$ cat config.mk
export PLATFORM = ihp-sg13g2
export DESIGN_NAME = sequence_player
export DESIGN_NICKNAME = d
export VERILOG_FILES = /design/src/rtl/simon_pkg.sv /design/src/rtl/phase_timer.sv /design/src/rtl/sequence_player.sv
export SDC_FILE = /design/constraint.sdc
export NUM_CORES = 1
export LEC_CHECK = 0
export ABC_AREA = 1
export BUFFER_PORTS_ARGS = -buffer_cell sg13g2_buf_2
export CORE_MARGIN = 20
export CORE_UTILIZATION = 40
export CTS_CLUSTER_SIZE = 7
export DETAILED_ROUTE_END_ITERATION = 6
export SLEW_MARGIN = 20
export SYNTH_ARGS = -nofsm -noshare
export SYNTH_HDL_FRONTEND = slang
export SYNTH_HIERARCHICAL = 1
export SYNTH_SLANG_ARGS = --single-unit
export TNS_END_PERCENT = 5
$ cat constraint.sdc
create_clock -name clk -period 2.4 [get_ports clk]
set_input_delay 0.24 -clock clk [delete_from_list [all_inputs] [get_ports clk]]
set_output_delay 0.24 -clock clk [all_outputs]
set_load 0.01 [all_outputs]
$ cat src/rtl/simon_pkg.sv
// simon_pkg: definitions shared by the Simon level-memory loader and reader.
//   colour_e        : 2-bit colour code stored in the level RAM
//   MAX_LEVEL       : longest sequence the level RAM can hold
//   LEVEL_ADDR_W    : level RAM address width
//   player_state_e  : sequence_player FSM states
package simon_pkg;

  localparam int unsigned MAX_LEVEL    = 8;
  localparam int unsigned LEVEL_ADDR_W = 3;

  typedef enum logic [1:0] {
    RED    = 2'd0,
    GREEN  = 2'd1,
    BLUE   = 2'd2,
    YELLOW = 2'd3
  } colour_e;

  typedef enum logic [2:0] {
    ST_IDLE,
    ST_FETCH_A,
    ST_FETCH_W,
    ST_SHOW,
    ST_GAP,
    ST_DONE
  } player_state_e;

endpackage

$ cat src/rtl/phase_timer.sv
// phase_timer: loadable down-counter with a zero flag, shared by the SHOW
// and GAP phases of sequence_player.
//   clk        : system clock
//   reset      : synchronous, active-low reset (count -> 0)
//   load_i     : load load_val_i (takes priority over decrement)
//   load_val_i : value to load
//   en_i       : decrement by one while non-zero
//   zero_o     : count is zero
module phase_timer #(
  parameter int unsigned W = 8
) (
  input  logic         clk,
  input  logic         reset,
  input  logic         load_i,
  input  logic [W-1:0] load_val_i,
  input  logic         en_i,
  output logic         zero_o
);

  logic [W-1:0] count_q;

  always_ff @(posedge clk) begin
    if (!reset) begin
      count_q <= '0;
    end else if (load_i) begin
      count_q <= load_val_i;
    end else if (en_i && (count_q != '0)) begin
      count_q <= count_q - 1'b1;
    end
  end

  assign zero_o = (count_q == '0);

endmodule

$ cat src/rtl/sequence_player.sv
// sequence_player: replays the stored Simon colour sequence for the current
// round. Reads steps 0..len-1 from a registered-read level RAM, shows each
// colour for ON_CYCLES with led_on high, then keeps dark for OFF_CYCLES.
//   clk       : system clock
//   reset     : synchronous, active-low reset
//   start     : request playback (sampled only in IDLE)
//   level     : steps to play, 0..8 (larger values clamp to 8)
//   mem_data  : colour from level RAM, valid one cycle after mem_addr
//   mem_addr  : level RAM read address
//   color_out : colour currently shown
//   led_on    : colour is being displayed
//   busy      : playback in progress
//   done      : one-cycle pulse at end of playback
// Optional feature macro SEQ_PLAYER_SPEEDUP_EN: halves the on-time for
// playbacks of 5 or more steps (minimum 1 cycle), chosen at start.
module sequence_player
  import simon_pkg::*;
#(
  parameter int unsigned ADDR_W     = LEVEL_ADDR_W,
  parameter int unsigned ON_CYCLES  = 25000000,
  parameter int unsigned OFF_CYCLES = 12500000
) (
  input  logic              clk,
  input  logic              reset,
  input  logic              start,
  input  logic [ADDR_W:0]   level,
  input  logic [1:0]        mem_data,
  output logic [ADDR_W-1:0] mem_addr,
  output logic [1:0]        color_out,
  output logic              led_on,
  output logic              busy,
  output logic              done
);

  localparam int unsigned TMAX = (ON_CYCLES > OFF_CYCLES) ? ON_CYCLES : OFF_CYCLES;
  localparam int unsigned TW   = $clog2(TMAX + 1);

  localparam logic [TW-1:0]     ON_LOAD  = TW'(ON_CYCLES - 1);
  localparam logic [TW-1:0]     OFF_LOAD = TW'(OFF_CYCLES - 1);
  localparam logic [ADDR_W:0]   LEN_MAX  = {1'b1, {ADDR_W{1'b0}}};
  localparam logic [ADDR_W:0]   LEN_ONE  = (ADDR_W+1)'(1);
  localparam logic [ADDR_W-1:0] STEP_ONE = ADDR_W'(1);

  player_state_e     state_q, state_d;
  logic [ADDR_W-1:0] step_q, step_d;
  logic [ADDR_W:0]   len_q, len_d;
  logic [ADDR_W-1:0] addr_q, addr_d;
  colour_e           color_q, color_d;
  logic              led_q, led_d;
  logic              busy_q, busy_d;
  logic              done_q, done_d;

  logic [ADDR_W:0]   len_in;
  logic [ADDR_W:0]   last_step;
  logic [TW-1:0]     on_load;
  logic              t_load, t_en, t_zero;
  logic [TW-1:0]     t_val;

  assign len_in    = (level > LEN_MAX) ? LEN_MAX : level;
  assign last_step = len_q - LEN_ONE;

`ifdef SEQ_PLAYER_SPEEDUP_EN
  localparam int unsigned   ON_HALF   = ((ON_CYCLES >> 1) >= 1) ? (ON_CYCLES >> 1) : 1;
  localparam logic [TW-1:0] FAST_LOAD = TW'(ON_HALF - 1);
  localparam logic [ADDR_W:0] FAST_LEN = (ADDR_W+1)'(5);

  logic [TW-1:0] on_load_q, on_load_d;

  always_ff @(posedge clk) begin
    if (!reset) begin
      on_load_q <= '0;
    end else begin
      on_load_q <= on_load_d;
    end
  end

  always_comb begin
    on_load_d = on_load_q;
    if ((state_q == ST_IDLE) && start) begin
      on_load_d = (len_in >= FAST_LEN) ? FAST_LOAD : ON_LOAD;
    end
  end

  assign on_load = on_load_q;
`else
  assign on_load = ON_LOAD;
`endif

  phase_timer #(.W(TW)) u_timer (
    .clk        (clk),
    .reset      (reset),
    .load_i     (t_load),
    .load_val_i (t_val),
    .en_i       (t_en),
    .zero_o     (t_zero)
  );

  always_ff @(posedge clk) begin
    if (!reset) begin
      state_q <= ST_IDLE;
      step_q  <= '0;
      len_q   <= '0;
      addr_q  <= '0;
      color_q <= RED;
      led_q   <= 1'b0;
      busy_q  <= 1'b0;
      done_q  <= 1'b0;
    end else begin
      state_q <= state_d;
      step_q  <= step_d;
      len_q   <= len_d;
      addr_q  <= addr_d;
      color_q <= color_d;
      led_q   <= led_d;
      busy_q  <= busy_d;
      done_q  <= done_d;
    end
  end

  always_comb begin
    state_d = state_q;
    step_d  = step_q;
    len_d   = len_q;
    addr_d  = addr_q;
    color_d = color_q;
    led_d   = led_q;
    busy_d  = busy_q;
    done_d  = 1'b0;
    t_load  = 1'b0;
    t_val   = '0;
    t_en    = 1'b0;

    unique case (state_q)
      ST_IDLE: begin
        busy_d = 1'b0;
        if (start) begin
          len_d  = len_in;
          step_d = '0;
          if (len_in == '0) begin
            state_d = ST_DONE;
          end else begin
            addr_d  = '0;
            busy_d  = 1'b1;
            state_d = ST_FETCH_A;
          end
        end
      end
      ST_FETCH_A: state_d = ST_FETCH_W;
      ST_FETCH_W: begin
        color_d = colour_e'(mem_data);
        led_d   = 1'b1;
        t_load  = 1'b1;
        t_val   = on_load;
        state_d = ST_SHOW;
      end
      ST_SHOW: begin
        t_en = 1'b1;
        if (t_zero) begin
          led_d   = 1'b0;
          t_load  = 1'b1;
          t_val   = OFF_LOAD;
          state_d = ST_GAP;
        end
      end
      ST_GAP: begin
        t_en = 1'b1;
        if (t_zero) begin
          if ({1'b0, step_q} == last_step) begin
            busy_d  = 1'b0;
            done_d  = 1'b1;
            state_d = ST_DONE;
          end else begin
            step_d  = step_q + STEP_ONE;
            addr_d  = step_q + STEP_ONE;
            state_d = ST_FETCH_A;
          end
        end
      end
      ST_DONE: begin
        // Entered with done already set from GAP; an empty playback enters
        // with done clear, so it spends one extra cycle here raising it.
        if (done_q) begin
          state_d = ST_IDLE;
        end else begin
          done_d = 1'b1;
        end
      end
      default: state_d = ST_IDLE;
    endcase
  end

  assign mem_addr  = addr_q;
  assign color_out = color_q;
  assign led_on    = led_q;
  assign busy      = busy_q;
  assign done      = done_q;

endmodule

==> results of run 1 <==
## sequential cells by signal (all words and copies together), names as in the netlist
register,count
state_q,3
u_timer/count_q,25
busy,1
len_q,4
color_out,2
mem_addr,3
done,1
led_on,1
step_q,3
## cell type report
type / count / share of cell area [%]
tie cells: 47 / 5.98
multi-input cells: 282 / 44.0
clock inverters: 5 / 0.477
flip-flops and latches: 43 / 37.0
repair buffers: 43 / 6.33
inverters: 39 / 4.01
clock buffers: 9 / 2.29
## worst reg2reg max path, stage delays in order, from the launching register on
cell,delay [ns]
dfrbpq_2,0.20
nor2_2,0.11
nand4_1,0.18
nor3_2,0.14
nand4_1,0.18
nor3_2,0.18
nand3_1,0.16
inv_1,0.10
inv_2,0.06
o21ai_1,0.09
buf_2,0.13
buf_1,0.14
buf_1,0.14
nand2_1,0.08
nand3_1,0.05
nor2b_1,0.09
## layer usage
layer,track usage (%),wire [µm]
Metal2,12.3,4430
Metal3,8.86,3820
Metal4,0.0592,147
Metal5,0,0
## cell families after synthesis
kind of cell              after synthesis  synth area share [%]
other                                   3                 0.438
and+or+nand+nor                       206                  34.9
xor gates and xnor gates               13                  3.80
AOI/OAI and AO/OA                      63                  11.6
buffers and inverters                  51                  6.87
DFF                                    43                  42.4
## power breakdown
group / switching, W / internal (W)
sequential: 0.000140 / 0.00132
clock: 0.000173 / 0.000144
combinational: 0.00102 / 0.000710
## cells in the mapped netlist
cell type	number
a21oi_1	29
buf_8	1
buf_4	2
xnor2_1	9
xor2_1	4
nand4_1	2
nand2_2	12
dfrbpq_1	43
nor3_1	20
buf_2	1
tiehi	2
buf_1	8
o21ai_1	31
nand2b_1	12
nand3_1	17
nor2_1	44
inv_1	36
nor2_2	4
a22oi_1	3
or3_1	1
nor4_1	3
tielo	1
nand2_1	71
inv_2	2
nor3_2	4
nor2b_1	16
inv_4	1
## stage by stage
step	TNS (ns)	total power, W	utilization [%]
2_1_floorplan	-0.475	0.00288	-
3_3_place_gp	0	0.00318	47.2
3_5_place_dp	0	0.00319	47.2
4_1_cts	0	0.00352	48.6
5_1_grt	0	0.00379	48.6
6_report	0	0.00350	48.6
## cell usage in the layout, fill, tap and decap left out, types with 4 or more instances in the layout
cell / instances
nand2_1: 70
nor2_2: 4
nand3_1: 17
a21oi_1: 28
buf_1: 24
nor2_1: 44
dfrbpq_1: 41
nor2b_1: 15
xnor2_1: 9
buf_4: 9
tiehi: 43
o21ai_1: 31
nor3_1: 20
buf_2: 18
xor2_1: 4
nand2_2: 13
tielo: 4
nand2b_1: 12
inv_1: 39
nor3_2: 4
## how the worst max path moves through the flow
stage / start / endpoint / slack [ns]
floorplan: u_timer/count_q[1] / u_timer/count_q[17] / -0.03
global placement: u_timer/count_q[1] / u_timer/count_q[17] / 0.25
detailed placement: u_timer/count_q[1] / u_timer/count_q[17] / 0.16
CTS: u_timer/count_q[1] / u_timer/count_q[17] / 0.13
global route: u_timer/count_q[1] / u_timer/count_q[3] / 0.004
finish: u_timer/count_q[1] / u_timer/count_q[3] / 0.26
## timing repair
action,CTS,global route
endpoints found under the setup margin,0,22
setup buffers,0,1
gates resized for setup,0,0
==> qor.txt, run 1 <==
outcome - complete, no violations
RSZ-0062 raised after global routing - false
FF-to-FF setup slack - 0.26 ns
cell count after synthesis - 379
post-route ant nets - 0
worst r2r src - u_timer/count_q[1]
WL/cell - 17.9 µm
worst slew pin tran - 0.277 ns
DP Wirelength - 6.48 mm
H-tree Lvls - 3
die height - 151 µm
overall routing resource usage - 5.20%
layout cell share with drive strength beyond 1 - 12.4%
tap cell count - 0
hold_ws - 0.206 ns
cts bufs inserted - 9
hold_sp - level[1]
root buffer cell - buf_4
Clock Tree Buf Depth - 2
max frequency - 467 MHz
Slew HR - 88.9%
RR Endpoint - u_timer/count_q[3]
first-pass GRT wire length - 14.2 mm
Critical Path AT - 2.25 ns
synthesized area - 0.00497 mm²
Seq. cell area - 0.00211 mm²
WL final - 8.39 mm
CTS tree - done
Fin. Hold Viols - 0
# Max-Cap Violations - 0
pin count of the biggest net entering global routing - 9
Slew Viols, Final - 0
first-pass iteration count of the detailed router - 4
Seq/Total Area, Yosys - 42.4%
DRC - 0
CP bufs+invs - 5
Core ar. - 0.0117 mm²
GPL Wtd Cong - 0.502
fillers - 756
Yosys warning count - 4
Initial Util - 42.3%
cell taking the most area after synthesis - dfrbpq_1
routed via count - 2465
Hold Crit Endpoint - len_q[1]
clock sinks - 43
top cell type's share of synthesized area - 42.4%
Worst Hold Depth - 3
drt via density - 5.27
DP Worst Slack - 0.165 ns
footprint of the multi-input gates - 0.00251 mm²
clock skew - 0.00741 ns
cells taking the most area after synthesis - dfrbpq_1 42%, nand2_1 10%, nor2_1 6.4%, o21ai_1 5.7%, a21oi_1 5.3%
n_diodes - 0
setup ws final - 0.258 ns
final instance area - 0.00571 mm²
Critical Path End Type - flip-flop
Levels on crit path - 15
dpl cells - 453
Clock Pin Slew Worst Setup and Hold Paths - 0.05 ns
fin crit share - 89.3%
post-detailed-placement cell area - 0.00554 mm²
Crit path max-delay family - simple AND/OR/NAND/NOR gates
Pleak - 386 nW
die area - 0.0229 mm²
synthesized flop and latch total - 43
pwr dens - 613 mW/mm²
die width - 151 µm
vias in the first global route - 2524
Remaining Overflow, GRT - 0
critical path class - reg2reg
Critical Path RT - 2.51 ns
worst-case reg-to-reg path depth - 15
syn avg cell area - 13.1 µm²
initial antenna violation count - 0
Iter 0 DRT Violations - 107
area grow syn2layout - 14.9%
Cell Count, Final, Fillers Out - 468
Slowest cell on crit path - dfrbpq_2
CP cell instances - nor2_2 > nand4_1 > nor3_2 > nand4_1 > nor3_2 > nand3_1 > inv_1 > inv_2 > o21ai_1 > buf_2 > buf_1 > buf_1 > nand2_1 > nand3_1 > nor2b_1
pins over their fanout limit - 0
count of cell types in the netlist - 27
# port buffers - 16
Worst VDD drop - 0.00613 V
net count reported at finish - 474
CP Max Fanout - 7
Setup crit start kind - flip-flop
Top Ports - 17
Hold Crit Class - in2reg
worst skew pair latency - 0.23 ns
Setup-failing EPs final - 0
slowest stage delay, CP - 0.20 ns
hold buffer count at CTS - 0
Final min period - 2.14 ns
Cell Rows - 28
Note: power is estimated with default switching activity, not from simulation.
==> inputs of run 2 (changes only) <==
--- a/config.mk
+++ b/config.mk
@@ -5,8 +5,8 @@
 export SDC_FILE = /design/constraint.sdc
 export NUM_CORES = 1
 export LEC_CHECK = 0
-export ABC_AREA = 1
 export BUFFER_PORTS_ARGS = -buffer_cell sg13g2_buf_2
+export CORE_ASPECT_RATIO = 0.8
 export CORE_MARGIN = 20
 export CORE_UTILIZATION = 40
 export CTS_CLUSTER_SIZE = 7
==> run 2 against run 1 <==
Compared with the run above: sequential share of layout area fell by 0.75 points; via count up 6.0%; synthesized cell count shrank 4.7%; sequential power shrank 23%; setup slack lost 0.041 ns; flip-flop and latch count unchanged; cell count decreased by 5.3%; cell area is 1.9% higher; largest power group is now registers.
==> qor.txt, run 2 <==
clock skew - 0.00919 ns
die height - 142 µm
outcome - complete, no violations
worst-case reg-to-reg path depth - 12
pin count of the biggest net entering global routing - 9
count of cell types in the netlist - 35
Clock Tree Buf Depth - 2
Worst Hold Depth - 3
top cell type's share of synthesized area - 40.6%
critical path class - reg2reg
fillers - 790
synthesized area - 0.00519 mm²
routed wl Metal4 - 101 µm
fin crit share - 91.0%
CP Max Fanout - 8
initial antenna violation count - 0
worst r2r src - u_timer/count_q[19]
post-route ant nets - 0
Yosys warning count - 4
# Max-Cap Violations - 0
Largest register FFs - 25
Hold Crit Endpoint - color_out[0]
die area - 0.0237 mm²
pins over their fanout limit - 0
Slew Viols, Final - 0
net count reported at finish - 449
Pleak - 426 nW
# port buffers - 16
layout cell share with drive strength beyond 1 - 7.45%
hold buffer count at CTS - 0
die width - 167 µm
dpl cells - 429
Post-CTS Resized - 0
Critical Path End Type - flip-flop
routed via count - 2614
syn avg cell area - 14.4 µm²
Fin. Hold Viols - 0
Initial Util - 41.6%
GPL Wtd Cong - 0.483
DRC - 0
worst slew pin tran - 0.351 ns
H-tree Lvls - 3
final instance area - 0.00582 mm²
drt via density - 5.90
area grow syn2layout - 12.2%
Seq. cell area - 0.00211 mm²
RSZ-0062 raised after global routing - false
hold_sp - mem_data[0]
tap cell count - 0
Critical Path RT - 2.49 ns
Slowest cell on crit path - nand4_1
slowest stage delay, CP - 0.32 ns
Setup-failing EPs final - 0
synthesized flop and latch total - 43
n_diodes - 0
root buffer cell - buf_4
Remaining Overflow, GRT - 0
Setup crit start kind - flip-flop
Post-CTS Setup Repair Bufs - 0
cells taking the most area after synthesis - dfrbpq_1 41%, a21oi_1 6.6%, o21ai_1 6.1%, nor2_1 4.5%, nor3_1 4.0%
Cell Rows - 26
Fin Setup TNS - 0 ns
WL/cell - 20.3 µm
Clock Pin Slew Worst Setup and Hold Paths - 0.05 ns
footprint of the multi-input gates - 0.00271 mm²
post-detailed-placement cell area - 0.00566 mm²
vias in the first global route - 2636
commonest register cell after synthesis - dfrbpq_1
Metal2 WL - 4.44 mm
cell taking the most area after synthesis - dfrbpq_1
max frequency - 458 MHz
WL final - 9.01 mm
Final min period - 2.18 ns
most frequent cells in the layout - 43 x dfrbpq_1, 43 x tiehi, 38 x a21oi_1
first-pass iteration count of the detailed router - 4
Iter 0 DRT Violations - 102
Core ar. - 0.0125 mm²
Seq/Total Area, Yosys - 40.6%
FF-to-FF setup slack - 0.22 ns
pwr dens - 322 mW/mm²
RR Endpoint - u_timer/count_q[11]
Metal3 Wirelength - 4.47 mm
Worst VDD drop - 0.00351 V
Critical Path AT - 2.27 ns
CTS tree - done
worst skew pair latency - 0.23 ns
Hold Crit Class - in2reg
largest registers - u_timer/count_q: 25 flops, len_q: 4 flops
Slew HR - 86.0%
clock sinks - 43
Top Ports - 17
Cell Count, Final, Fillers Out - 443
first-pass GRT wire length - 14.9 mm
overall routing resource usage - 5.28%
top-count cell post-synth - dfrbpq_1
synth cell count leaders - 43 x dfrbpq_1, 38 x a21oi_1, 35 x o21ai_1
DP Wirelength - 7.08 mm
Biggest register - u_timer/count_q
cell count after synthesis - 361
CP cell instances - nor4_2 > and4_1 > nand4_1 > inv_8 > nand3_1 > nor2_1 > or2_1 > buf_1 > buf_1 > or2_1 > nor2_1 > nor4_1
cts bufs inserted - 9
[run 2: changes by cell type after synthesis, moves of 6 or more]
cell,delta
nor2_1,-12
nor4_1,+6
nor2b_1,-8
nand2_2,-12
nand4_1,+7
inv_1,-13
and4_1,+14
a21oi_1,+9
buf_1,+9
nand2_1,-51
or2_1,+8
[run 2: critical path, delay by kind of cell (launching register included)]
family	cells	cell delay (ns)
AND/OR/NAND/NOR	9	1.44
flip-flops	1	0.22
buffers and inverters	3	0.38
[run 2: kinds of logic after synthesis]
group,after synthesis,share of synthesized area (%)
buffers and inverters,46,6.79
and+or+nand+nor,170,32.3
other,3,0.420
xor gates and xnor gates,11,3.08
muxes,3,1.05
AOI/OAI and AO/OA,85,15.7
DFF,43,40.6
[run 2: how the worst max path moves through the flow]
| stage | from | end | cells past startpoint |
|---|---|---|---|
| final | u_timer/count_q[19] | u_timer/count_q[11] | 12 |
| after global routing | u_timer/count_q[19] | u_timer/count_q[21] | 12 |
| after CTS | u_timer/count_q[19] | u_timer/count_q[11] | 12 |
| after detailed placement | u_timer/count_q[19] | u_timer/count_q[11] | 12 |
| after global placement | u_timer/count_q[19] | u_timer/count_q[11] | 12 |
| after floorplan | u_timer/count_q[8] | u_timer/count_q[8] | 16 |
[run 2: area by class of cell]
type / count / share of cell area, %
repair buffers: 46 / 6.24
flip-flops and latches: 43 / 36.2
clock inverters: 5 / 0.468
tie cells: 47 / 5.86
clock buffers: 9 / 2.25
multi-input cells: 269 / 46.5
inverters: 24 / 2.46
[run 2: power by group]
part	total [W]	internal (W)	switching [W]
sequential	0.00112	0.00107	0.0000530
clock	0.000316	0.000144	0.000171
combinational	0.000437	0.000169	0.000268
[run 2: routing by layer]
metal	GRT usage [%]	vias up	share of wire (%)
Metal1	-	1421	-
Metal2	12.1	1165	49
Metal3	9.37	28	50
Metal4	0	0	1.1
Metal5	0	-	0
[run 2: per-stage QoR]
| step | worst slack (ns) | power, W | utilization, % | hold WS [ns] |
|---|---|---|---|---|
| 2_1_floorplan | 0.0248 | 0.00149 | - | 0.301 |
| 3_3_place_gp | 0.332 | 0.00156 | 45.4 | 0.297 |
| 3_5_place_dp | 0.244 | 0.00157 | 45.4 | 0.294 |
| 4_1_cts | 0.220 | 0.00188 | 46.7 | 0.167 |
| 5_1_grt | 0.0276 | 0.00197 | 46.7 | 0.157 |
| 6_report | 0.217 | 0.00187 | 46.7 | 0.179 |
==> inputs of run 3 (changes only) <==
--- a/config.mk
+++ b/config.mk
@@ -8,9 +8,10 @@
 export BUFFER_PORTS_ARGS = -buffer_cell sg13g2_buf_2
 export CORE_ASPECT_RATIO = 0.8
 export CORE_MARGIN = 20
-export CORE_UTILIZATION = 40
+export CORE_UTILIZATION = 50
 export CTS_CLUSTER_SIZE = 7
 export DETAILED_ROUTE_END_ITERATION = 6
+export PLACE_DENSITY = 0.71
 export SLEW_MARGIN = 20
 export SYNTH_ARGS = -nofsm -noshare
 export SYNTH_HDL_FRONTEND = slang
==> run 3 against run 2 <==
Compared with the run above: flip-flop and latch count stayed put; global-route usage rose by 1.4 points; sequential share of layout area shrank 0.090 points; sequential power hardly changed; critical path depth increased by 1; critical path type unchanged.
==> qor.txt, run 3 (synthesized netlist as in run 2, its figures left out) <==
max frequency - 457 MHz
die height - 131 µm
Worst VDD drop - 0.00297 V
Clk pwr share - 16.7%
Setup-failing EPs final - 0
root buffer cell - buf_4
layout cell share with drive strength beyond 1 - 7.66%
hold buffer count at CTS - 0
FF-to-FF setup slack - 0.21 ns
CP Max Fanout - 8
Pleak - 271 nW
worst r2r src - u_timer/count_q[19]
Critical Path AT - 2.28 ns
post-route ant nets - 0
clock skew - 0.00997 ns
first-pass GRT wire length - 16.0 mm
Clock Pin Slew Worst Setup and Hold Paths - 0.04 ns
RSZ-0062 raised after global routing - false
pwr dens - 325 mW/mm²
Slowest cell on crit path - and4_1
Top Ports - 17
Remaining Overflow, GRT - 0
area grow syn2layout - 12.5%
pin count of the biggest net entering global routing - 9
Setup crit start kind - flip-flop
initial antenna violation count - 0
Critical Path End Type - flip-flop
Fin Setup TNS - 0 ns
hold_sp - mem_data[0]
Biggest register - u_timer/count_q
Critical Path RT - 2.50 ns
cts bufs inserted - 9
tap cell count - 0
H-tree Lvls - 3
Post-CTS Resized - 0
Core ar. - 0.00985 mm²
critical path class - reg2reg
overall routing resource usage - 6.68%
worst skew pair latency - 0.24 ns
Fin. Hold Viols - 0
worst slew pin tran - 0.395 ns
vias in the first global route - 2715
CP cell instances - nor4_2 > and4_1 > nand4_1 > buf_4 > inv_8 > nand3_1 > nor2_1 > or2_1 > buf_1 > buf_1 > or2_1 > nor2_1 > nor4_2
net count reported at finish - 450
Initial Util - 52.7%
Final min period - 2.19 ns
clock sinks - 43
Hold Crit Class - in2reg
Setup crit start - u_timer/count_q[19]
most frequent cells in the layout - 43 x dfrbpq_1, 43 x tiehi, 38 x a21oi_1
slowest stage delay, CP - 0.27 ns
Largest register FFs - 25
Cell Rows - 23
# port buffers - 16
# Max-Cap Violations - 0
DP Wirelength - 7.28 mm
Final Util - 59.2%
Crit path max-delay family - simple AND/OR/NAND/NOR gates
GPL Wtd Cong - 0.487
Internal Pwr Total - 0.00139 W
n_diodes - 0
WL/cell - 21.3 µm
fin crit share - 91.1%
register share of total power - 59.4%
switching portion of total power - 26.7%
die width - 154 µm
DRC - 0
die area - 0.0202 mm²
pins over their fanout limit - 0
hold_ws - 0.182 ns
dpl cells - 429
drt via density - 6.02
outcome - complete, no violations
largest registers - u_timer/count_q: 25 flops, len_q: 4 flops
Clock Tree Buf Depth - 2
routed via count - 2674
Cell Count, Final, Fillers Out - 444
CP bufs+invs - 4
Slew Viols, Final - 0
fillers - 554
first-pass iteration count of the detailed router - 4
combinational power share - 23.9%
Iter 0 DRT Violations - 114
CTS tree - done
WL final - 9.45 mm
switching pwr - 0.000505 W
Slew HR - 84.2%
-- run 3: cell count changes in the layout (fill, tap and decap cells not counted) --
cell | before | now
buf_4 | 9 | 10
-- run 3: worst register-to-register path, stage by stage, from the launching register on --
cell and delay (ns):
dfrbpq_1 0.21, nor4_2 0.21, and4_1 0.27, nand4_1 0.13, buf_4 0.12, inv_8 0.03, nand3_1 0.10, nor2_1 0.10
or2_1 0.18, buf_1 0.20, buf_1 0.19, or2_1 0.12, nor2_1 0.05, nor4_2 0.12
-- run 3: path summary, 6_finish.rpt --
check	depth (start not counted)	end
setup / recovery	13	u_timer/count_q[4]
hold / removal	3	color_out[0]
setup reg to reg	13	u_timer/count_q[4]
hold reg to reg	2	mem_addr[0]
-- run 3: per-layer routing --
layer	vias up	share of wire, %	routed length, µm	global-route usage [%]
Metal1	1422	-	-	-
Metal2	1198	49	4630	15.9
Metal3	54	48	4530	11.3
Metal4	0	3.0	286	0
Metal5	-	0	0	0
-- run 3: what timing repair did --
action / in CTS / in global routing
setup buffers: 0 / 1
endpoints found under the setup margin: 0 / 7
hold endpoints to repair: 0 / 0
-- run 3: power by group through the flow --
stage                     Combinational [W]  Clock (W)  Sequential (W)
after global placement             0.000424          0         0.00113
after global routing               0.000499   0.000349         0.00113
after detailed placement           0.000437          0         0.00114
after CTS                          0.000439   0.000323         0.00112
final                              0.000453   0.000316         0.00112
after floorplan                    0.000368          0         0.00112
-- run 3: cell type report --
class / count / area (µm²) / share of cell area [%]
Multi-Input combinational cell: 269 / 2710 / 46.4
Sequential cell: 43 / 2110 / 36.1
Timing Repair Buffer: 47 / 377 / 6.47
Tie cell: 47 / 341 / 5.85
Inverter: 24 / 143 / 2.46
Clock buffer: 9 / 131 / 2.24
Clock inverter: 5 / 27.2 / 0.467
-- run 3: metrics by stage --
stage | cell area, µm² | power (W) | setup slack, ns
5_1_grt | 5830 | 0.00198 | 0.0681
3_5_place_dp | 5660 | 0.00157 | 0.137
3_3_place_gp | 5660 | 0.00156 | 0.274
2_1_floorplan | 5500 | 0.00149 | 0.0248
4_1_cts | 5820 | 0.00189 | 0.124
6_report | 5830 | 0.00189 | 0.214
